This run uses the IHP SG13G2 PDK with a modified .lib file. The gates' delay, capacitance and power values were changed, so the results differ from those of the original IHP SG13G2. The other PDK files (.lef, .gds, wire RC) are unchanged.

## src/rtl/gpio_pkg.sv

```systemverilog
// Shared definitions for the GPIO bank: register offsets within a port
// and the enum used to decode addr[2:0].
package gpio_pkg;

  localparam logic [2:0] GPIO_OUT     = 3'd0;
  localparam logic [2:0] GPIO_DIR     = 3'd1;
  localparam logic [2:0] GPIO_IN      = 3'd2;
  localparam logic [2:0] GPIO_RISE_EN = 3'd3;
  localparam logic [2:0] GPIO_FALL_EN = 3'd4;
  localparam logic [2:0] GPIO_PEND    = 3'd5;
  localparam logic [2:0] GPIO_SET     = 3'd6;
  localparam logic [2:0] GPIO_CLR     = 3'd7;

  localparam int unsigned ADDR_W = 8;
  localparam int unsigned DATA_W = 32;

  typedef enum logic [2:0] {
    REG_OUT     = GPIO_OUT,
    REG_DIR     = GPIO_DIR,
    REG_IN      = GPIO_IN,
    REG_RISE_EN = GPIO_RISE_EN,
    REG_FALL_EN = GPIO_FALL_EN,
    REG_PEND    = GPIO_PEND,
    REG_SET     = GPIO_SET,
    REG_CLR     = GPIO_CLR
  } gpio_reg_t;

endpackage

```

## src/rtl/gpio_bank_if.sv

```systemverilog
// FemtoRV32 IO-bus slot as seen by one device: select, address, byte-masked
// write, read strobe and registered read data.
interface gpio_bank_if;
  import gpio_pkg::*;

  logic              sel;
  logic [ADDR_W-1:0] addr;
  logic [3:0]        wmask;
  logic [DATA_W-1:0] wdata;
  logic              rstrb;
  logic [DATA_W-1:0] rdata;

  modport master (output sel, addr, wmask, wdata, rstrb, input rdata);
  modport slave  (input sel, addr, wmask, wdata, rstrb, output rdata);
endinterface

```

## src/rtl/gpio_port.sv

```systemverilog
// One GPIO port: output latch, direction, edge enables, pending bits,
// input synchroniser and the combinational register read mux.
module gpio_port
  import gpio_pkg::*;
#(
  parameter int unsigned PORT_WIDTH  = 8,
  parameter int unsigned SYNC_STAGES = 2
) (
  input  logic                  clk,
  input  logic                  reset,
  input  logic                  wr_en,
  input  gpio_reg_t             reg_sel,
  input  logic [PORT_WIDTH-1:0] wr_data,
  input  logic [PORT_WIDTH-1:0] wr_mask,
  input  logic [PORT_WIDTH-1:0] pins_in,
  output logic [PORT_WIDTH-1:0] out_reg,
  output logic [PORT_WIDTH-1:0] dir_reg,
  output logic [PORT_WIDTH-1:0] rd_data,
  output logic                  pend_any
);

  logic [SYNC_STAGES-1:0][PORT_WIDTH-1:0] sync;
  logic [PORT_WIDTH-1:0] s, s_prev;
  logic [PORT_WIDTH-1:0] rise_en, fall_en, pend;
  logic [PORT_WIDTH-1:0] edges, clr;

  assign s        = sync[SYNC_STAGES-1];
  assign pend_any = |pend;

  // wr_data arrives already lane-masked, so W1C uses it directly.
  always_comb begin
    edges = ((s & ~s_prev & rise_en) | (~s & s_prev & fall_en)) & ~dir_reg;
    clr   = (wr_en && reg_sel == REG_PEND) ? wr_data : '0;
  end

  always_ff @(posedge clk) begin
    if (reset) begin
      sync    <= '0;
      s_prev  <= '0;
      out_reg <= '0;
      dir_reg <= '0;
      rise_en <= '0;
      fall_en <= '0;
      pend    <= '0;
    end else begin
      sync[0] <= pins_in;
      for (int unsigned i = 1; i < SYNC_STAGES; i++) sync[i] <= sync[i-1];
      s_prev <= s;
      pend   <= (pend & ~clr) | edges;
      if (wr_en) begin
        case (reg_sel)
          REG_OUT:     out_reg <= (out_reg & ~wr_mask) | wr_data;
          REG_DIR:     dir_reg <= (dir_reg & ~wr_mask) | wr_data;
          REG_RISE_EN: rise_en <= (rise_en & ~wr_mask) | wr_data;
          REG_FALL_EN: fall_en <= (fall_en & ~wr_mask) | wr_data;
          REG_SET:     out_reg <= out_reg | wr_data;
          REG_CLR:     out_reg <= out_reg & ~wr_data;
          default:     ;
        endcase
      end
    end
  end

  always_comb begin
    rd_data = '0;
    case (reg_sel)
      REG_OUT:     rd_data = out_reg;
      REG_DIR:     rd_data = dir_reg;
      REG_IN:      rd_data = s;
      REG_RISE_EN: rd_data = rise_en;
      REG_FALL_EN: rd_data = fall_en;
      REG_PEND:    rd_data = pend;
      default:     rd_data = '0;
    endcase
  end

endmodule

```

## src/rtl/gpio_bank.sv

```systemverilog
// Multi-port GPIO peripheral on the FemtoRV32 IO bus: port decode, read
// mux with registered rdata, and a registered OR of all pending bits.
module gpio_bank
  import gpio_pkg::*;
#(
  parameter int unsigned NUM_PORTS   = 2,
  parameter int unsigned PORT_WIDTH  = 8,
  parameter int unsigned SYNC_STAGES = 2
) (
  input  logic                            clk,
  input  logic                            reset,
  gpio_bank_if.slave                      bus,
  input  logic [NUM_PORTS*PORT_WIDTH-1:0] pins_in,
  output logic [NUM_PORTS*PORT_WIDTH-1:0] pins_out,
  output logic [NUM_PORTS*PORT_WIDTH-1:0] pins_oe,
  output logic                            irq
);

  logic [4:0]                            port_idx;
  gpio_reg_t                             reg_sel;
  logic                                  wr;
  logic [PORT_WIDTH-1:0]                 lane_mask, wr_bits;
  logic [NUM_PORTS-1:0][PORT_WIDTH-1:0]  port_rd;
  logic [NUM_PORTS-1:0]                  pend_any;
  logic [DATA_W-1:0]                     rd_word;

  assign port_idx = bus.addr[7:3];
  assign reg_sel  = gpio_reg_t'(bus.addr[2:0]);
  assign wr       = bus.sel & (|bus.wmask);

  always_comb begin
    lane_mask = '0;
    for (int unsigned i = 0; i < PORT_WIDTH; i++) lane_mask[i] = bus.wmask[i/8];
    wr_bits = bus.wdata[PORT_WIDTH-1:0] & lane_mask;
  end

  for (genvar p = 0; p < NUM_PORTS; p++) begin : g_port
    gpio_port #(
      .PORT_WIDTH (PORT_WIDTH),
      .SYNC_STAGES(SYNC_STAGES)
    ) u_port (
      .clk     (clk),
      .reset   (reset),
      .wr_en   (wr && (port_idx == 5'(p))),
      .reg_sel (reg_sel),
      .wr_data (wr_bits),
      .wr_mask (lane_mask),
      .pins_in (pins_in[p*PORT_WIDTH +: PORT_WIDTH]),
      .out_reg (pins_out[p*PORT_WIDTH +: PORT_WIDTH]),
      .dir_reg (pins_oe[p*PORT_WIDTH +: PORT_WIDTH]),
      .rd_data (port_rd[p]),
      .pend_any(pend_any[p])
    );
  end

  // Unmatched port indices (>= NUM_PORTS) fall through to zero.
  always_comb begin
    rd_word = '0;
    for (int unsigned p = 0; p < NUM_PORTS; p++)
      if (port_idx == 5'(p)) rd_word = DATA_W'(port_rd[p]);
  end

  always_ff @(posedge clk) begin
    if (reset) begin
      bus.rdata <= '0;
      irq       <= 1'b0;
    end else begin
      if (bus.sel && bus.rstrb) bus.rdata <= rd_word;
      irq <= |pend_any;
    end
  end

endmodule

```

## src/flat_wrapper.sv

```systemverilog
// flat-port wrapper written by rule: the top's interface ports become plain ports
module gpio_bank_flat import gpio_pkg::*;
#(
  parameter int unsigned NUM_PORTS   = 2,
  parameter int unsigned PORT_WIDTH  = 8,
  parameter int unsigned SYNC_STAGES = 2
)
  (clk, reset, pins_in, pins_out, pins_oe, irq, bus_sel, bus_addr, bus_wmask, bus_wdata, bus_rstrb, bus_rdata);
  gpio_bank_if bus_i ();
  input  logic clk;
  input  logic reset;
  input  logic [NUM_PORTS*PORT_WIDTH-1:0] pins_in;
  output logic [NUM_PORTS*PORT_WIDTH-1:0] pins_out;
  output logic [NUM_PORTS*PORT_WIDTH-1:0] pins_oe;
  output logic irq;
  input wire logic [$bits(bus_i.sel)-1:0] bus_sel;
  input wire logic [$bits(bus_i.addr)-1:0] bus_addr;
  input wire logic [$bits(bus_i.wmask)-1:0] bus_wmask;
  input wire logic [$bits(bus_i.wdata)-1:0] bus_wdata;
  input wire logic [$bits(bus_i.rstrb)-1:0] bus_rstrb;
  output wire logic [$bits(bus_i.rdata)-1:0] bus_rdata;
  assign bus_i.sel = bus_sel;
  assign bus_i.addr = bus_addr;
  assign bus_i.wmask = bus_wmask;
  assign bus_i.wdata = bus_wdata;
  assign bus_i.rstrb = bus_rstrb;
  assign bus_rdata = bus_i.rdata;
  gpio_bank #(.NUM_PORTS(NUM_PORTS), .PORT_WIDTH(PORT_WIDTH), .SYNC_STAGES(SYNC_STAGES)) u_core (.clk(clk), .reset(reset), .bus(bus_i), .pins_in(pins_in), .pins_out(pins_out), .pins_oe(pins_oe), .irq(irq));
endmodule
```

## config.mk

```make
export PLATFORM = ihp-sg13g2
export DESIGN_NAME = gpio_bank_flat
export DESIGN_NICKNAME = d
export VERILOG_FILES = /design/src/rtl/gpio_pkg.sv /design/src/rtl/gpio_bank_if.sv /design/src/rtl/gpio_port.sv /design/src/rtl/gpio_bank.sv /design/src/flat_wrapper.sv
export SDC_FILE = /design/constraint.sdc
export NUM_CORES = 1
export LEC_CHECK = 0
export BUFFER_PORTS_ARGS = -buffer_cell sg13g2_buf_2
export CORE_MARGIN = 25
export CORE_UTILIZATION = 57
export DETAILED_ROUTE_END_ITERATION = 10
export LIB_FILES = /design/modified/sg13g2_stdcell_typ_1p20V_25C.lib
export PLACE_DENSITY = 0.83
export SLEW_MARGIN = 20
export SYNTH_ARGS = -nofsm -noshare
export SYNTH_HDL_FRONTEND = slang
export SYNTH_HIERARCHICAL = 1
export SYNTH_SLANG_ARGS = --single-unit
```

## constraint.sdc

```tcl
create_clock -name clk -period 1 [get_ports clk]
set_input_delay 0.05 -clock clk [delete_from_list [all_inputs] [get_ports clk]]
set_output_delay 0.05 -clock clk [all_outputs]
set_load 0.05 [all_outputs]
```

## ihp-sg13g2_excerpts/config.mk

```make
# Some lines of ihp-sg13g2/config.mk
# The design's config.mk overrides what is set with ?=.
export DONT_USE_CELLS += \
sg13g2_lgcp_1 \
sg13g2_sighold \
sg13g2_slgcp_1 \
sg13g2_dfrbp_2
export MIN_ROUTING_LAYER    ?= Metal2
export MAX_ROUTING_LAYER    ?= Metal5
```

## ihp-sg13g2_excerpts/tech.lef

```lef
# Some lines of ihp-sg13g2/lef/sg13g2_tech.lef
LAYER Metal1
  TYPE ROUTING ;
  DIRECTION HORIZONTAL ;
  PITCH 0.42 ;
  WIDTH 0.16 ;
END Metal1
LAYER Metal2
  TYPE ROUTING ;
  DIRECTION VERTICAL ;
  PITCH 0.48 ;
  WIDTH 0.20 ;
END Metal2
LAYER Metal3
  TYPE ROUTING ;
  DIRECTION HORIZONTAL ;
  PITCH 0.42 ;
  WIDTH 0.20 ;
END Metal3
LAYER Metal4
  TYPE ROUTING ;
  DIRECTION VERTICAL ;
  PITCH 0.48 ;
  WIDTH 0.20 ;
END Metal4
LAYER Metal5
  TYPE ROUTING ;
  DIRECTION HORIZONTAL ;
  PITCH 0.42 ;
  WIDTH 0.20 ;
END Metal5
# Some lines of ihp-sg13g2/lef/sg13g2_stdcell.lef
SITE CoreSite
  CLASS CORE ;
  SIZE 0.48 BY 3.78 ;
END CoreSite
```

## ihp-sg13g2_excerpts/setRC.tcl

```tcl
# Some lines of ihp-sg13g2/setRC.tcl
# Resistance in kohm and capacitance in pF, per um of wire. Final timing uses extracted values instead.
set_layer_rc -layer Metal2 -resistance 2.53519E-03 -capacitance 1.69121E-04
set_layer_rc -layer Metal3 -resistance 1.54329E-03 -capacitance 1.82832E-04
set_layer_rc -layer Metal4 -resistance 6.31424E-04 -capacitance 1.66454E-04
set_layer_rc -layer Metal5 -resistance 6.84051E-04 -capacitance 8.57431E-05
set_wire_rc -signal -resistance 2.07259E-03 -capacitance 1.73072E-04
set_wire_rc -clock -resistance 2.48603E-03 -capacitance 1.44812E-04
```

## ihp-sg13g2_excerpts/modified/cells.lib

```liberty
/* modified .lib: these are not the original PDK's values */
/* Excerpt of the modified library that the flow read. Cells: for some kinds of gate, the type with
   the most instances after synthesis. It also covers part of the worst setup path after layout.
   Some of that path's arcs have their delay table, with only the index points near the path's slews
   and loads. Of an arc's conditions, only those that set its delay on the path are kept. The other
   tables are samples, cut to their first index points. Everything else is left out. */
/* /design/modified/sg13g2_stdcell_typ_1p20V_25C.lib (modified) */
library (sg13g2_stdcell_typ_1p20V_25C) {
  delay_model : table_lookup;
  capacitive_load_unit (1,pf);
  leakage_power_unit : "1pW";
  time_unit : "1ns";
  voltage_unit : "1V";
  nom_voltage : 1.2;
  power_lut_template (POWER_7x7ds1) {
    variable_1 : input_transition_time;
    variable_2 : total_output_net_capacitance;
  }
  lu_table_template (TIMING_DELAY_7x7ds1) {
    variable_1 : input_net_transition;
    variable_2 : total_output_net_capacitance;
  }
  power_lut_template (passive_POWER_7x1ds1) {
    variable_1 : input_transition_time;
  }
  cell (sg13g2_a21oi_1) {
    area : 9.072;
    cell_leakage_power : 207.203;
    pin (Y) {
      direction : "output";
      function : "!((A1*A2)+B1)";
      internal_power () {
        related_pin : "B1";
        rise_power (POWER_7x7ds1) {
          index_1 ("0.0186, 0.0966");
          index_2 ("0.001, 0.0234, 0.039");
          values ( \
            "0.0019843, 0.00238021, 0.00234369", \
            "0.00193171, 0.00216001, 0.00220251" \
          );
        }
      }
    }
    pin (A1) {
      direction : "input";
      capacitance : 0.00313448;
    }
    pin (A2) {
      direction : "input";
      capacitance : 0.00317147;
    }
    pin (B1) {
      direction : "input";
      capacitance : 0.00299342;
    }
  }
  cell (sg13g2_a22oi_1) {
    area : 10.8486;
    pin (Y) {
      direction : "output";
      function : "!((A1*A2)+(B1*B2))";
      timing () {
        related_pin : "B1";
        timing_sense : negative_unate;
        timing_type : combinational;
        when : "(A1 * !A2)";
        cell_rise (TIMING_DELAY_7x7ds1) {
          index_1 ("0.0186, 0.0966, 0.174");
          index_2 ("0.001, 0.0234");
          values ( \
            "0.0444695, 0.147642", \
            "0.068323, 0.175677", \
            "0.0845933, 0.202515" \
          );
        }
      }
    }
    pin (A1) {
      direction : "input";
      capacitance : 0.00322775;
    }
    pin (A2) {
      direction : "input";
      capacitance : 0.00321952;
    }
    pin (B1) {
      direction : "input";
      capacitance : 0.00315938;
    }
    pin (B2) {
      direction : "input";
      capacitance : 0.00313601;
    }
  }
  cell (sg13g2_and2_1) {
    area : 9.072;
    cell_leakage_power : 231.185;
    pin (X) {
      direction : "output";
      function : "(A*B)";
      timing () {
        related_pin : "A";
        timing_sense : positive_unate;
        timing_type : combinational;
        cell_rise (TIMING_DELAY_7x7ds1) {
          index_1 ("0.0186, 0.0966");
          index_2 ("0.001, 0.0234");
          values ( \
            "0.0364636, 0.0742951", \
            "0.054168, 0.0925348" \
          );
        }
      }
    }
    pin (A) {
      direction : "input";
      capacitance : 0.00282224;
    }
    pin (B) {
      direction : "input";
      capacitance : 0.00281509;
    }
  }
  cell (sg13g2_buf_1) {
    area : 7.2576;
    cell_leakage_power : 151.134;
    pin (X) {
      direction : "output";
      function : "A";
    }
    pin (A) {
      direction : "input";
      capacitance : 0.00330455;
    }
  }
  cell (sg13g2_buf_2) {
    area : 9.072;
    pin (X) {
      direction : "output";
      function : "A";
      timing () {
        related_pin : "A";
        timing_sense : positive_unate;
        timing_type : combinational;
        cell_rise (TIMING_DELAY_7x7ds1) {
          index_1 ("0.0186, 0.0966, 0.174");
          index_2 ("0.001, 0.0468, 0.078");
          values ( \
            "0.0487794, 0.109796, 0.147871", \
            "0.0813523, 0.143309, 0.181343", \
            "0.102428, 0.165673, 0.203765" \
          );
        }
      }
    }
    pin (A) {
      direction : "input";
      capacitance : 0.00382412;
    }
  }
  cell (sg13g2_dfrbpq_1) {
    area : 48.9888;
    cell_leakage_power : 1066.98;
    pin (Q) {
      direction : "output";
      function : "IQ";
      timing () {
        related_pin : "CLK";
        timing_sense : non_unate;
        timing_type : rising_edge;
        cell_rise (TIMING_DELAY_7x7ds1) {
          index_1 ("0.0186, 0.0966, 0.174");
          index_2 ("0.001, 0.0234, 0.039");
          values ( \
            "0.129739, 0.183891, 0.219844", \
            "0.160923, 0.215553, 0.251601", \
            "0.182228, 0.236757, 0.272797" \
          );
        }
      }
    }
    pin (CLK) {
      direction : "input";
      capacitance : 0.00368367;
      internal_power () {
        rise_power (passive_POWER_7x1ds1) {
          index_1 ("0.0186, 0.0966, 0.174");
          values ( \
            "0.00927931, 0.00895482, 0.008977" \
          );
        }
      }
    }
    pin (D) {
      direction : "input";
      capacitance : 0.00188809;
    }
    pin (RESET_B) {
      direction : "input";
      capacitance : 0.00676526;
    }
    ff (IQ,IQN) {
      clear : "RESET_B'";
      clocked_on : "CLK";
      next_state : "D";
    }
  }
  cell (sg13g2_inv_1) {
    area : 5.4432;
    cell_leakage_power : 119.076;
    pin (Y) {
      direction : "output";
      function : "!(A)";
      timing () {
        related_pin : "A";
        timing_sense : negative_unate;
        timing_type : combinational;
        cell_fall (TIMING_DELAY_7x7ds1) {
          index_1 ("0.0186, 0.0966");
          index_2 ("0.001, 0.0234, 0.039");
          values ( \
            "0.0172989, 0.0627689, 0.092749", \
            "0.0345253, 0.102529, 0.135269" \
          );
        }
      }
    }
    pin (A) {
      direction : "input";
      capacitance : 0.00407178;
    }
  }
  cell (sg13g2_mux2_1) {
    area : 18.144;
    cell_leakage_power : 236.485;
    pin (X) {
      direction : "output";
      function : "(!S*A0)+(S*A1)";
      timing () {
        related_pin : "A0";
        timing_sense : positive_unate;
        timing_type : combinational;
        cell_rise (TIMING_DELAY_7x7ds1) {
          index_1 ("0.0186, 0.0966, 0.174");
          index_2 ("0.001, 0.0234, 0.039");
          values ( \
            "0.0645429, 0.122237, 0.158501", \
            "0.0935559, 0.151521, 0.187865", \
            "0.113299, 0.171994, 0.208454" \
          );
        }
      }
    }
    pin (A0) {
      direction : "input";
      capacitance : 0.00294738;
    }
    pin (A1) {
      direction : "input";
      capacitance : 0.00305769;
    }
    pin (S) {
      direction : "input";
      capacitance : 0.00535333;
    }
  }
  cell (sg13g2_nand3_1) {
    area : 9.072;
    cell_leakage_power : 144.727;
    pin (Y) {
      direction : "output";
      function : "!(A*B*C)";
      timing () {
        related_pin : "C";
        timing_sense : negative_unate;
        timing_type : combinational;
        cell_fall (TIMING_DELAY_7x7ds1) {
          index_1 ("0.0186, 0.0966");
          index_2 ("0.001, 0.0234");
          values ( \
            "0.0314331, 0.105882", \
            "0.0455911, 0.12307" \
          );
        }
      }
    }
    pin (A) {
      direction : "input";
      capacitance : 0.00316775;
    }
    pin (B) {
      direction : "input";
      capacitance : 0.00331044;
    }
    pin (C) {
      direction : "input";
      capacitance : 0.00327709;
    }
  }
  cell (sg13g2_nor2_1) {
    area : 7.2576;
    cell_leakage_power : 87.8989;
    pin (Y) {
      direction : "output";
      function : "!(A+B)";
      internal_power () {
        related_pin : "B";
        rise_power (POWER_7x7ds1) {
          index_1 ("0.0186, 0.0966, 0.174");
          index_2 ("0.001, 0.0234");
          values ( \
            "0.00145998, 0.00173305", \
            "0.00140546, 0.0015675", \
            "0.00150617, 0.00155305" \
          );
        }
      }
    }
    pin (A) {
      direction : "input";
      capacitance : 0.00434817;
    }
    pin (B) {
      direction : "input";
      capacitance : 0.00417426;
    }
  }
  cell (sg13g2_nor2b_2) {
    area : 12.7008;
    pin (Y) {
      direction : "output";
      function : "!(A+!B_N)";
      timing () {
        related_pin : "B_N";
        timing_sense : positive_unate;
        timing_type : combinational;
        cell_rise (TIMING_DELAY_7x7ds1) {
          index_1 ("0.0186, 0.0966, 0.174, 0.3294");
          index_2 ("0.001, 0.0468");
          values ( \
            "0.053419, 0.145508", \
            "0.0792771, 0.171446", \
            "0.0964444, 0.189153", \
            "0.121649, 0.215445" \
          );
        }
      }
    }
    pin (A) {
      direction : "input";
      capacitance : 0.00811046;
    }
    pin (B_N) {
      direction : "input";
      capacitance : 0.00383307;
    }
  }
  cell (sg13g2_o21ai_1) {
    area : 9.072;
    cell_leakage_power : 122.841;
    pin (Y) {
      direction : "output";
      function : "!((A1+A2)*B1)";
      timing () {
        related_pin : "A1";
        timing_sense : negative_unate;
        timing_type : combinational;
        cell_rise (TIMING_DELAY_7x7ds1) {
          index_1 ("0.0186, 0.0966, 0.174");
          index_2 ("0.001, 0.0234, 0.039");
          values ( \
            "0.0461206, 0.154303, 0.228379", \
            "0.0657903, 0.176662, 0.250934", \
            "0.07858, 0.195798, 0.270341" \
          );
        }
      }
    }
    pin (A1) {
      direction : "input";
      capacitance : 0.00404586;
    }
    pin (A2) {
      direction : "input";
      capacitance : 0.00400872;
    }
    pin (B1) {
      direction : "input";
      capacitance : 0.00385156;
    }
  }
  cell (sg13g2_or2_1) {
    area : 9.072;
    cell_leakage_power : 187.279;
    pin (X) {
      direction : "output";
      function : "(A+B)";
      timing () {
        related_pin : "A";
        timing_sense : positive_unate;
        timing_type : combinational;
        cell_rise (TIMING_DELAY_7x7ds1) {
          index_1 ("0.0186, 0.0966, 0.174");
          index_2 ("0.001, 0.0234, 0.039");
          values ( \
            "0.0343837, 0.074628, 0.101122", \
            "0.0570535, 0.0976171, 0.124144", \
            "0.0716732, 0.112767, 0.139268" \
          );
        }
      }
    }
    pin (A) {
      direction : "input";
      capacitance : 0.00281437;
    }
    pin (B) {
      direction : "input";
      capacitance : 0.00261872;
    }
  }
  cell (sg13g2_tiehi) {
    area : 7.2576;
    cell_leakage_power : 81.2925;
    pin (L_HI) {
      direction : "output";
      function : "1";
    }
  }
}
```

The following results are with the modified .lib, not the original.
# After elaboration in Yosys (flattened, before gate mapping)
# Cells that the tools add are included.
# Widths: inputs -> output; s select.
# classes
n_eq_ne	8
n_mux	8
bitwise	48
reduce_logical	18
# ops
operator	n
$and 8x8->8	23
$or 8x8->8	14
$pmux 8 s6	2
$not 8->8	10
$pmux 8 s3	2
$mux 8	4
$reduce_and 2->1	8
$reduce_or 16->1	1
$eq 3x3->1 const B	4
$eq 3x2->1 const B	2
$eq 5x1->1 const B	1
$logic_and 1x1->1	5
$logic_not 5->1	1
$reduce_or 4->1	1
$eq 3x1->1 const B	1
$logic_not 3->1	1
$reduce_bool 3->1	1
$and 1x1->1	1
# word_totals
reg_bits	161

# Longest topological paths before layout
# logic_depth
ltp_word	8
ltp_mapped	9

# Modules after synthesis
# Netlist, hierarchy kept.
# by_module_without_submodules
mod	n_inst	cells_per_inst	area_each_um2	seq_area_each_um2
gpio_port	2	364	6015.3	3135.3
gpio_bank	1	90	1195.7	440.9

# Least setup slack after synthesis
# No wires, ideal clock.
# synth_timing
path_kind	input to register
from	input port bus_addr[4]
to	register u_core.g_port[0].u_port.pend[3]
t_arrival_ps	714
setup_slack_ps	185
stages	8
path_buffers	1
path_cell_list	nor4_2 nand3_1 nor2_1 nor2b_2 buf_2 nand4_1 a21oi_1 nor2_1
# synth_via
elab_chain_len	7
# synth_rtl
item	line	text
from (decl)	flat_wrapper.sv:17	input wire logic [$bits(bus_i.addr)-1:0] bus_addr;
$logic_not 5->1	gpio_bank.sv:44	.wr_en (wr && (port_idx == 5'(p))),
$logic_and 1x1->1	gpio_bank.sv:44	
$logic_and 1x1->1	gpio_port.sv:33	clr = (wr_en && reg_sel == REG_PEND) ? wr_data : '0;
$mux 8	gpio_port.sv:33	
$not 8->8	gpio_port.sv:49	pend <= (pend & ~clr) | edges;
$and 8x8->8	gpio_port.sv:49	
$or 8x8->8	gpio_port.sv:49	
to (signal assigned)	gpio_port.sv:49	
to (decl)	gpio_port.sv:24	logic [PORT_WIDTH-1:0] rise_en, fall_en, pend;
# Every way passes these cells.
# A chain may end at the register's enable or synchronous reset.

# Worst setup path after layout
# layout_timing
from	input port bus_addr[3]
to	register u_core.g_port[1].u_port.dir_reg[7]
# layout_via
elab_chain_len	3
# layout_rtl
item	line	text
$eq 5x1->1	gpio_bank.sv:44	
$logic_and 1x1->1	gpio_bank.sv:44	
$reduce_and 2->1 (no source line)	n/a	
to (signal assigned)	gpio_port.sv:53	REG_DIR: dir_reg <= (dir_reg & ~wr_mask) | wr_data;
to (decl)	gpio_port.sv:17	output logic [PORT_WIDTH-1:0] dir_reg,
# Every way passes these cells.

# The excerpt's cells in the synthesized netlist
# synth_cells_by_type
lib_cell	n	total_area_um2
dfrbpq_1	137	6711.5
nor2_1	92	667.7
a21oi_1	72	653.2
a22oi_1	68	737.7
nand3_1	55	499.0
inv_1	38	206.8
o21ai_1	37	335.7
buf_1	37	268.5
mux2_1	28	508.0
buf_2	24	217.7
or2_1	24	217.7
and2_1	13	117.9
nor2b_2	8	101.6
tiehi	3	21.8
types not in the excerpt (16)	182	1961.4
all cells	818	13226.2

# Cell delays on the worst setup path of the routed design
# With extracted wires. A load is pins plus wire; the timer also models wire resistance, so a delay can differ from the table's value at that load.
# layout_launch
path_kind	input to register
input_arrival_ns	0.0500
# layout_path_arcs
lib_cell	pins	edge_in_out	input_wire_delay_ns	in_slew_ns	output_load_pF	cell_delay_ns
dlygate4sd3_1	A -> X	rise -> rise	0.0001	0.0002	0.0118	0.3244
buf_2	A -> X	rise -> rise	0.0002	0.0580	0.0414	0.1193
inv_1	A -> Y	rise -> fall	0.0003	0.0812	0.0047	0.0416
nor2_1	A -> Y	fall -> rise	0.0000	0.0275	0.0210	0.1105
nor2b_2	B_N -> Y	rise -> rise	0.0002	0.1301	0.0449	0.1750
buf_2	A -> X	rise -> rise	0.0003	0.1364	0.0431	0.1492
nand3_1	C -> Y	rise -> fall	0.0009	0.0853	0.0086	0.0696
a22oi_1	B1 -> Y	fall -> rise	0.0001	0.0585	0.0065	0.0825
nor2_1	B -> Y	rise -> fall	0.0001	0.0748	0.0050	0.0338
# layout_path_end
t_arrival_ns	1.1583
required_time_ns	1.2726
setup_slack_ns	0.1143

The following results are with the modified .lib, not the original.
==> results.ini <==
[worst_setup_path]
arrival_ns=1.16
max_stage_delay_ns=0.32
worstPathMaxFanout=8
end_kind=flip-flop
r2r_end=u_core/bus.rdata[5]$_SDFFE_PP0P_
worstReg2RegStart=u_core/g_port[1].u_port/dir_reg[5]$_SDFFE_PP0P_
crit_type=in2reg
start_kind=input pin
cp_slowest_cell=dlygate4sd3_1
worstPathRequired_ns=1.27
critPathCapture=u_core/g_port[1].u_port/dir_reg[7]$_SDFFE_PP0P_
r2r_cells=7
path_cells=dlygate4sd3_1, buf_2, inv_1, nor2_1, nor2b_2, buf_2, nand3_1, a22oi_1, nor2_1
startpoint=bus_addr[3]
ff2ff_setup_slack_ns=0.22

[detailed_routing]
drt-metal2-wl_um=15500
drc_errors=0
wl_per_cell_um=26.2
dr_total_vias=6871
first_pass_iters=4
metal4_length_um=2070
viasPerCell=5.81
wl_um=31000
drt_iter0_markers=477
route.metal3.wl_um=13400
ant_nets=0

[synthesis]
synth-seq-cells=137
synth_cells=818
syn_avg_cell_area_um2=16.2
synth_comb_area_leader=simple AND/OR/NAND/NOR gates
synth_mux_area_share_pct=3.84
synth_xor_area_share_pct=0
synth.distinct_cells=30
yosys.area_share.simple_pct=24.4
ys_seq_area_share_pct=50.7
synth_compound_area_share_pct=13.5
yosys_warnings=6
syn_area_um2=13200

[clock_tree]
clock_path_buffers=3
cts_resized=0
clkLatencyLatePin_ns=0.37
postCtsSetupRepairBufs=0
numClockSinks=137
clkSlewWorstSetupHoldPaths_ns=0.02
htreeDepth=5
cts-root-buf=buf_8
cts_buffers=49
cts_tree=done

[floorplan]
taps=0
die_height_um=202
initial_core_util_pct=59.2
core_area_um2=22400
die_x_um=202
ios=129
die-area_um2=40900
std_cell_rows=39

[sta]
fanout_violations=1
holdWs_ns=0.0240
period_share_pct=88.6
slew_headroom_pct=85.7
drv_slew=0
grt_setup_unrepaired=no
period_minus_slack_ns=0.886
final-hold-violation-count=0
setup_viol=0
tightest_slew_ns=0.360
setup_slack_ns=0.114
max_freq_mhz=1130
fin_skew_ns=0.00566

[placement]
io_buffers=80
dpl.hpwl_um=22800
place_area_um2=15400
place_worst_setup_slack_ns=-0.0516
gp_congestion=0.568

[layout]
fin_nets=1240
design_area_um2=17500
insertedDiodeCount=0
multi_input_area_um2=5530
seq_area_um2=6710
final_util_pct=78.1
nFillCells=908
drive_above_1_share_pct=16.1
area_growth_pct=32.0

[grt]
grt_pass1_vias=6796
grtUsageTotal_pct=9.92
overflow=0
grt_pass1_wl_um=47300
grt_max_degree=17
antenna_found_initial=0

[pwr]
seqPwrFrac_pct=48.7
p_sw_mw=3.21
swShare_pct=24.6
p_per_area_nw_per_um2=748
power.static_leakage_nw=652
p_clk_share_pct=45.0
comb_power_share_pct=6.3
ir_worst_vdd_mv=17.6
p_int_mw=9.85

[outcome]
violations=max-fanout violations
outcome=finished with violations

[min_path]
min_path_type=in2reg

[run]
drv_cap=0

==> cells by family (layout without fill, tap and decap cells) <==
kind of cell,count (synthesis),count (layout)
other,4,161
multiplexers,28,28
flip-flops,137,137
AO/OA/AOI/OAI,181,181
buffers and inverters,113,321
AND/OR/NAND/NOR,355,355
==> cell usage after synthesis <==
| cell | number | area, um2 |
|---|---|---|
| nor2_1 | 92 | 668 |
| nand2_1 | 40 | 290 |
| nor2_2 | 4 | 43.5 |
| or2_1 | 24 | 218 |
| tielo | 1 | 7.26 |
| or4_1 | 1 | 14.5 |
| nand4_1 | 16 | 174 |
| nor3_1 | 8 | 72.6 |
| buf_4 | 7 | 102 |
| nand2_2 | 1 | 10.9 |
| a21oi_1 | 72 | 653 |
| nand3_1 | 55 | 499 |
| and2_2 | 2 | 21.8 |
| o21ai_1 | 37 | 336 |
| a22oi_1 | 68 | 738 |
| nor2b_2 | 8 | 102 |
| and2_1 | 13 | 118 |
| mux2_1 | 28 | 508 |
| inv_1 | 38 | 207 |
| dfrbpq_1 | 137 | 6710 |
| tiehi | 3 | 21.8 |
| and3_2 | 2 | 25.4 |
| nor2b_1 | 48 | 435 |
| nor4_2 | 3 | 65.3 |
| nand3b_1 | 34 | 432 |
| a221oi_1 | 4 | 58.1 |
| buf_1 | 37 | 269 |
| buf_8 | 7 | 165 |
| buf_2 | 24 | 218 |
| nor4_1 | 4 | 43.5 |
==> per-layer routing <==
| metal | vias up | part of all wire, % | track usage (%) |
|---|---|---|---|
| Metal5 | - | 0.26 | 0.0588 |
| Metal4 | 8 | 6.7 | 0.359 |
| Metal3 | 338 | 43 | 15.1 |
| Metal2 | 3025 | 50 | 25.3 |
| Metal1 | 3500 | - | - |
==> layout make-up <==
type / count / area share [%]
inverter: 38 / 1.18
multi-input combinational: 564 / 31.7
clock buffer: 58 / 9.08
sequential: 137 / 38.4
tie: 161 / 6.69
timing repair buffer: 225 / 13.0
==> what timing repair did <==
item                                    in CTS  in global routing
endpoints found under the setup margin       0                  0
hold buffers                                28                  0
endpoints found under the hold margin       56                  0
==> stage by stage <==
stage                     cells  TNS [ns]  power, mW
final                      1183         0       13.1
after global routing       1183         0       13.5
after CTS                  1183         0       13.1
after detailed placement   1097    -0.332       7.14
after global placement     1097  -0.00312       7.12
after floorplan             975         0       6.90
==> power by group through the flow <==
stage | Sequential (mW) | Clock, mW | Combinational (mW)
after CTS | 6.36 | 5.93 | 0.789
after detailed placement | 6.41 | 0 | 0.732
after global routing | 6.37 | 6.22 | 0.890
final | 6.36 | 5.88 | 0.822
after global placement | 6.40 | 0 | 0.720
after floorplan | 6.42 | 0 | 0.482
==> how the worst min path moves through the flow <==
stage                      startpoint                                    endpoint  cells after the start
after global routing          bus_sel            u_core/bus.rdata[5]$_SDFFE_PP0P_                      5
final                     bus_addr[2]  u_core/g_port[1].u_port/pend[4]$_SDFF_PP0_                      5
after CTS                     bus_sel            u_core/bus.rdata[0]$_SDFFE_PP0P_                      5
after global placement     pins_in[6]  u_core/g_port[0].u_port/sync[6]$_SDFF_PP0_                      2
after detailed placement   pins_in[5]  u_core/g_port[0].u_port/sync[5]$_SDFF_PP0_                      2
after floorplan                 reset                       u_core/irq$_SDFF_PP0_                      1
==> worst max-delay path, delay by kind of cell <==
kind	cells	cell delay, ns
and+or+nand+nor	4	0.38
AOI/OAI and AO/OA	1	0.08
buffers and inverters	4	0.63
==> cells in the final DEF, fill, tap and decap left out <==
cell,count
tielo,24
buf_4,3
or2_1,24
nor4_1,4
nand3_1,55
nand3b_1,34
or4_1,1
nand2_1,40
dfrbpq_1,137
nand4_1,16
and2_2,2
dlygate4sd3_1,28
nand2_2,1
nor2_1,92
nor4_2,3
a22oi_1,68
buf_8,44
buf_16,16
mux2_1,28
and2_1,13
nor2b_1,48
buf_2,107
o21ai_1,37
nor2b_2,8
and3_2,2
a21oi_1,72
nor3_1,8
tiehi,137
buf_1,85
a221oi_1,4
inv_1,38
nor2_2,4
Power figures use the tool's default switching activity.
